## config.mk

```make
export PLATFORM = asap7
export DESIGN_NAME = pc_call_stack_unit
export DESIGN_NICKNAME = d
export VERILOG_FILES = /design/src/rtl/musa_ctrl_pkg.sv /design/src/rtl/ras_stack.sv /design/src/rtl/pc_call_stack_unit.sv
export SDC_FILE = /design/constraint.sdc
export NUM_CORES = 1
export LEC_CHECK = 0
export ABC_AREA = 1
export BUFFER_PORTS_ARGS = -buffer_cell BUFx2_ASAP7_75t_R
export CORE_AREA = 1 1 33.7 33.9
export CORNER = TC
export CTS_CLUSTER_SIZE = 40
export DETAILED_ROUTE_END_ITERATION = 10
export DIE_AREA = 0 0 34.7 34.9
export PLACE_DENSITY = 0.49
export SLEW_MARGIN = 20
export SYNTH_ARGS = -nofsm -noshare
export SYNTH_HDL_FRONTEND = slang
export SYNTH_SLANG_ARGS = --single-unit
```

## constraint.sdc

```tcl
# times in ps, capacitances in fF
create_clock -name clk -period 461 [get_ports clk]
set_clock_uncertainty 10 [all_clocks]
set_input_delay 46.1 -clock clk [delete_from_list [all_inputs] [get_ports clk]]
set_output_delay 46.1 -clock clk [all_outputs]
set_load 3 [all_outputs]
```

## src/rtl/musa_ctrl_pkg.sv

```systemverilog
// Shared MUSA control encodings.
// Contents:
//   br_sel_e          : branch select encodings driven by the control unit
//   FLAG_Z..FLAG_V    : bit positions of the ALU flags within the 4-bit flag bus
package musa_ctrl_pkg;

  typedef enum logic [1:0] {
    BR_SEQ  = 2'b00,
    BR_HALT = 2'b01,
    BR_JUMP = 2'b10,
    BR_RSVD = 2'b11
  } br_sel_e;

  localparam int FLAG_Z = 0;
  localparam int FLAG_N = 1;
  localparam int FLAG_C = 2;
  localparam int FLAG_V = 3;

endpackage

```

## src/rtl/ras_stack.sv

```systemverilog
// Return-address stack: register-array LIFO of DEPTH x W.
// Ports:
//   clk, rst_n : clock, async active-low reset (clears occupancy only)
//   push, pop  : qualified strobes; the parent guarantees no push when full,
//                no pop when empty, and never both together
//   wdata      : value stored on push
//   rdata      : current top-of-stack entry (meaningless when empty)
//   sp         : occupancy 0..DEPTH
//   full/empty : occupancy status
module ras_stack #(
  parameter int DEPTH = 8,
  parameter int W     = 32
) (
  input  logic                     clk,
  input  logic                     rst_n,
  input  logic                     push,
  input  logic                     pop,
  input  logic [W-1:0]             wdata,
  output logic [W-1:0]             rdata,
  output logic [$clog2(DEPTH):0]   sp,
  output logic                     full,
  output logic                     empty
);

  localparam int AW   = $clog2(DEPTH);
  localparam int SP_W = AW + 1;

  logic [W-1:0]  mem [DEPTH];
  logic [AW-1:0] top_idx;

  // Low bits of sp minus one wrap correctly even at sp==DEPTH.
  assign top_idx = sp[AW-1:0] - AW'(1);
  assign rdata   = mem[top_idx];
  assign full    = (sp == SP_W'(DEPTH));
  assign empty   = (sp == '0);

  // Entries need no reset; only occupancy defines validity.
  always_ff @(posedge clk) begin
    if (push) mem[sp[AW-1:0]] <= wdata;
  end

  always_ff @(posedge clk or negedge rst_n) begin
    if (!rst_n)    sp <= '0;
    else if (push) sp <= sp + SP_W'(1);
    else if (pop)  sp <= sp - SP_W'(1);
  end

endmodule

```

## src/rtl/pc_call_stack_unit.sv

```systemverilog
// Program-counter stage with hardware return-address stack.
// Ports:
//   clk, rst_n          : clock, async active-low reset
//   write_pc            : per-instruction commit strobe
//   branch              : 00 seq, 01 halt, 10 jump, 11 treated as seq
//   brfl_control        : makes a jump conditional on (flags & cond_mask) != 0
//   flags, cond_mask    : ALU flags and instruction flag mask
//   jr_sel              : jump target select (1 reg_target, 0 imm_target)
//   imm_target          : immediate jump / call target
//   reg_target          : register jump target
//   push, pop, add_pc   : call, return, return-past-call adjust
//   pc                  : registered current PC
//   halted              : sticky halt (halt instruction or any fault)
//   stack_overflow      : sticky, call with full stack
//   stack_underflow     : sticky, return with empty stack
//   illegal_ctrl        : sticky, push and pop in the same commit
//   sp                  : stack occupancy 0..DEPTH
module pc_call_stack_unit
  import musa_ctrl_pkg::*;
#(
  parameter int                PC_W     = 32,
  parameter int                PC_INC   = 1,
  parameter int                DEPTH    = 8,
  parameter logic [PC_W-1:0]   RESET_PC = '0
) (
  input  logic                     clk,
  input  logic                     rst_n,
  input  logic                     write_pc,
  input  logic [1:0]               branch,
  input  logic                     brfl_control,
  input  logic [3:0]               flags,
  input  logic [3:0]               cond_mask,
  input  logic                     jr_sel,
  input  logic [PC_W-1:0]          imm_target,
  input  logic [PC_W-1:0]          reg_target,
  input  logic                     push,
  input  logic                     pop,
  input  logic                     add_pc,
  output logic [PC_W-1:0]          pc,
  output logic                     halted,
  output logic                     stack_overflow,
  output logic                     stack_underflow,
  output logic                     illegal_ctrl,
  output logic [$clog2(DEPTH):0]   sp
);

  localparam logic [PC_W-1:0] INC = PC_W'(PC_INC);

  logic            commit;
  logic            stk_push, stk_pop, stk_full, stk_empty;
  logic [PC_W-1:0] stk_top;
  logic [PC_W-1:0] pc_nxt;
  logic            halt_nxt, ovf_nxt, unf_nxt, ill_nxt;
  logic            jump_taken;

  assign commit     = write_pc & ~halted;
  assign jump_taken = ~brfl_control | (|(flags & cond_mask));

  ras_stack #(.DEPTH(DEPTH), .W(PC_W)) u_ras (
    .clk   (clk),
    .rst_n (rst_n),
    .push  (stk_push),
    .pop   (stk_pop),
    .wdata (pc),
    .rdata (stk_top),
    .sp    (sp),
    .full  (stk_full),
    .empty (stk_empty)
  );

  always_comb begin
    pc_nxt   = pc;
    halt_nxt = halted;
    ovf_nxt  = stack_overflow;
    unf_nxt  = stack_underflow;
    ill_nxt  = illegal_ctrl;
    stk_push = 1'b0;
    stk_pop  = 1'b0;
    if (commit) begin
      if (push && pop) begin
        ill_nxt  = 1'b1;
        halt_nxt = 1'b1;
      end else if (push) begin
        if (stk_full) begin
          ovf_nxt  = 1'b1;
          halt_nxt = 1'b1;
        end else begin
          stk_push = 1'b1;
          pc_nxt   = imm_target;
        end
      end else if (pop) begin
        if (stk_empty) begin
          unf_nxt  = 1'b1;
          halt_nxt = 1'b1;
        end else begin
          stk_pop = 1'b1;
          pc_nxt  = stk_top + (add_pc ? INC : '0);
        end
      end else begin
        case (branch)
          BR_HALT: halt_nxt = 1'b1;
          BR_JUMP: pc_nxt   = jump_taken ? (jr_sel ? reg_target : imm_target)
                                         : pc + INC;
          default: pc_nxt   = pc + INC;
        endcase
      end
    end
  end

  always_ff @(posedge clk or negedge rst_n) begin
    if (!rst_n) begin
      pc              <= RESET_PC;
      halted          <= 1'b0;
      stack_overflow  <= 1'b0;
      stack_underflow <= 1'b0;
      illegal_ctrl    <= 1'b0;
    end else begin
      pc              <= pc_nxt;
      halted          <= halt_nxt;
      stack_overflow  <= ovf_nxt;
      stack_underflow <= unf_nxt;
      illegal_ctrl    <= ill_nxt;
    end
  end

endmodule

```

==> load_flow_metrics.sql <==
INSERT INTO impl_metrics (metric_group, metric, value, unit) VALUES
('clocking', 'max-clock-path-buffers', '3', ''),
('power', 'p_per_area', '16300', 'nW/um^2'),
('route', 'm3WireLength', '3940', 'um'),
('power', 'power.sequential.fraction', '29.8', '%'),
('setup_path', 'critPathTopFamily', 'simple AND/OR/NAND/NOR gates', ''),
('hold_path', 'min_from', 'imm_target[7]', ''),
('yosys', 'synthArstFlopShare', '13.5', '%'),
('setup_path', 'data_arrival_time_of_the_worst_path', '511', 'ps'),
('timing', 'max_freq', '2210', 'MHz'),
('setup_path', 'timing.critical_path.to', 'pc[29]$_DFFE_PN0P_', ''),
('yosys', 'ys_seq_area_share', '33.9', '%'),
('floorplanning', 'die_area', '1210', 'um^2'),
('yosys', 'yosys.cell_types.count', '39', ''),
('yosys', 'yosysWarnings', '1', ''),
('timing', 'worst_slack', '7.77', 'ps'),
('yosys', 'synth_largest_type_area_fraction', '28.2', '%'),
('layout', 'ff_latch_area', '89.8', 'um^2'),
('layout', 'area_delta_synth_final', '12.5', '%'),
('power', 'power_leakage', '255', 'nW'),
('setup_path', 'worstReg2RegStart', 'u_ras.sp[0]$_DFFE_PN0P_', ''),
('route', 'drt_first_iter_violations', '410', ''),
('yosys', 'synth_top_cells_by_area', 'DFFHQNx1_ASAP7_75t_R (28%), NOR2x1_ASAP7_75t_R (12%), AO21x1_ASAP7_75t_R (10%)', ''),
('setup_path', 'worst_path_max_delay_cell', 'DFFASRHQNx1_ASAP7_75t_R', ''),
('placed_design', 'io_buffer_count', '121', ''),
('clocking', 'path_clk_slew', '18', 'ps'),
('floorplanning', 'floorplan.io_pins', '122', ''),
('setup_path', 'timing.setup.critical_path_class', 'flip-flop to flip-flop', ''),
('global_route', 'grt_start_max_net_pins', '45', ''),
('setup_path', 'cp_data_required_time', '518', 'ps'),
('setup_path', 'crit_buf_inv', '3', ''),
('global_route', 'number_of_global_route_vias_before_repair', '17900', ''),
('clocking', 'htree_levels', '1', ''),
('setup_path', 'cp.depth', '15', ''),
('hold_path', 'holdPathStages', '5', ''),
('layout', 'num_antenna_cells', '0', ''),
('setup_path', 'reg2reg_to', 'pc[29]$_DFFE_PN0P_', ''),
('layout', 'multi_input_area', '147', 'um^2'),
('global_route', 'grt_first_pass_wirelength', '11100', 'um'),
('timing', 'count_of_endpoints_failing_setup_in_the_final_report', '0', ''),
('yosys', 'synth.cell_area', '265', 'um^2'),
('timing', 'relSlewSlack', '47.8', '%'),
('floorplanning', 'floorplan.die.width', '34.7', 'um'),
('timing', 'finalWorstPathRequiredPeriod', '453', 'ps'),
('clocking', 'clock_tree_from_tritoncts', 'built', ''),
('placed_design', 'numPlacedInstances', '2675', ''),
('power', 'internal_power', '2.60', 'mW'),
('clocking', 'root_buffer', 'BUFx8_ASAP7_75t_R', ''),
('route', 'm4_length', '492', 'um'),
('clocking', 'cts_num_sinks', '296', ''),
('yosys', 'number_of_storage_elements_in_the_synthesis_netlist', '296', ''),
('outcome', 'outcome', 'finished, final reports clean', ''),
('setup_path', 'end_kind', 'flip-flop', ''),
('yosys', 'synth_common_cells', 'NOR2x1_ASAP7_75t_R (360), INVx1_ASAP7_75t_R (343), AO21x1_ASAP7_75t_R (316)', ''),
('global_route', 'grt.overflow.total', '0', ''),
('timing', 'fin_crit_sh', '98.3', '%'),
('floorplanning', 'std_cell_rows', '121', ''),
('hold_path', 'timing.hold.worst.class', 'input port to flip-flop', ''),
('route', 'num_vias', '20000', ''),
('layout', 'post_layout_nonfiller_instances', '2760', ''),
('placed_design', 'hpwl', '5990', 'um'),
('clocking', 'clkLatencyLatePin', '94', 'ps'),
('setup_path', 'cp-startpoint', 'u_ras.sp[0]$_DFFE_PN0P_', ''),
('layout', 'post-route-util', '28.0', '%'),
('route', 'first_pass_iteration_count_of_the_detailed_router', '4', ''),
('setup_path', 'cells_traversed_along_the_worst_timing_path', 'BUFx3, NAND2x2, XOR2x2, BUFx6f, AOI21x1, NOR2x1, BUFx3, NOR2x1, AND2x2, NAND2x1, NOR2x1, NAND2x1, AOI21x1, AOI21x1, OAI21x1', ''),
('layout', 'layout-drive-gt1-share', '21.2', '%'),
('timing', 'setup_tns', '0', 'ps'),
('yosys', 'synth_most_common_cell', 'NOR2x1_ASAP7_75t_R', ''),
('route', 'post-route-drc-count', '0', ''),
('floorplanning', 'core-area', '1070', 'um^2'),
('setup_path', 'timing.reg2reg.worst_path_depth', '15', '');
-- placed cells by master (no fill, tap or decap), types with 30 or more instances in the layout --
cell type                Yosys  final
BUFx6f_ASAP7_75t_R           7     35
NAND2x1_ASAP7_75t_R        149    148
DFFASRHQNx1_ASAP7_75t_R     40     40
BUFx2_ASAP7_75t_R          133    173
BUFx3_ASAP7_75t_R            7    100
NOR2x1_ASAP7_75t_R         360    359
AOI22x1_ASAP7_75t_R        115    115
OAI21x1_ASAP7_75t_R         87     87
AND3x1_ASAP7_75t_R          34     34
AO21x1_ASAP7_75t_R         316    316
AND2x2_ASAP7_75t_R          45     45
TIEHIx1_ASAP7_75t_R          1     40
DFFHQNx1_ASAP7_75t_R       256    256
INVx1_ASAP7_75t_R          343    342
OA21x2_ASAP7_75t_R          43     43
AOI21x1_ASAP7_75t_R        104    104
NOR2x2_ASAP7_75t_R          31     32
OAI22x1_ASAP7_75t_R         30     30
-- layer usage --
layer	up-vias	share of wire (%)	GRT usage, %
M7	-	0	0
M6	0	0	0
M5	0	1.8	1.04
M4	122	6.4	1.13
M3	984	51	16.2
M2	11300	40	17.7
M1	7567	-	-
-- sequential cells by signal, summed over array words and instances, names as in the netlist --
| register | flops |
|---|---|
| halted | 1 |
| illegal_ctrl | 1 |
| pc | 32 |
| stack_overflow | 1 |
| stack_underflow | 1 |
| u_ras.mem | 256 |
| u_ras.sp | 4 |
-- timing repair --
item / 4_1_cts / 5_1_grt
pin swaps: 0 / 4
setup endpoints to repair: 2 / 15
setup buffers: 1 / 2
gates resized for setup: 0 / 7
endpoints found under the hold margin: 59 / 1
hold buffers: 49 / 1
-- cell families (layout without fill, tap and decap cells) --
logic type | Yosys count | in the layout | synth area share (%)
buffers and inverters | 504 | 694 | 10.6
other | 1 | 40 | 0.0165
XOR/XNOR | 18 | 18 | 1.09
AND/OR/NAND/NOR | 698 | 698 | 25.2
flip-flops | 296 | 296 | 33.9
AO/OA/AOI/OAI | 711 | 711 | 29.2
-- how the worst min path moves through the flow --
| stage | to | slack [ps] |
|---|---|---|
| after floorplan | halted$_DFFE_PN0P_ | 15 |
| after global placement | pc[2]$_DFFE_PN0P_ | 49 |
| after detailed placement | pc[2]$_DFFE_PN0P_ | 49 |
| after CTS | pc[19]$_DFFE_PN0P_ | 0.1 |
| after global routing | pc[24]$_DFFE_PN0P_ | 2 |
| final | pc[7]$_DFFE_PN0P_ | 7 |
-- power groups by stage --
stage          registers, mW  clock network [mW]  logic (mW)
5_1_grt                 1.46               0.634        2.94
2_1_floorplan           1.40                   0        2.27
3_5_place_dp            1.48                   0        2.80
4_1_cts                 1.45               0.611        2.82
3_3_place_gp            1.48                   0        2.79
6_report                1.45               0.603        2.82
-- tightest hold or removal path, cell delays in order --
cell and delay (ps):
BUFx2_ASAP7_75t_R 15, BUFx2_ASAP7_75t_R 17, INVx1_ASAP7_75t_R 12, OA21x2_ASAP7_75t_R 24, AOI21x1_ASAP7_75t_R 9
-- layout make-up --
| cell class | instances | share of cell area (%) |
|---|---|---|
| clock inverter | 6 | 0.288 |
| tap | 303 | 2.96 |
| inverter | 351 | 5.21 |
| clock buffer | 26 | 2.25 |
| timing repair buffer | 311 | 9.18 |
| tie | 40 | 0.586 |
| sequential | 296 | 30.1 |
| multi-input combinational | 1427 | 49.4 |
No activity file was read; power rests on OpenSTA's default activity.
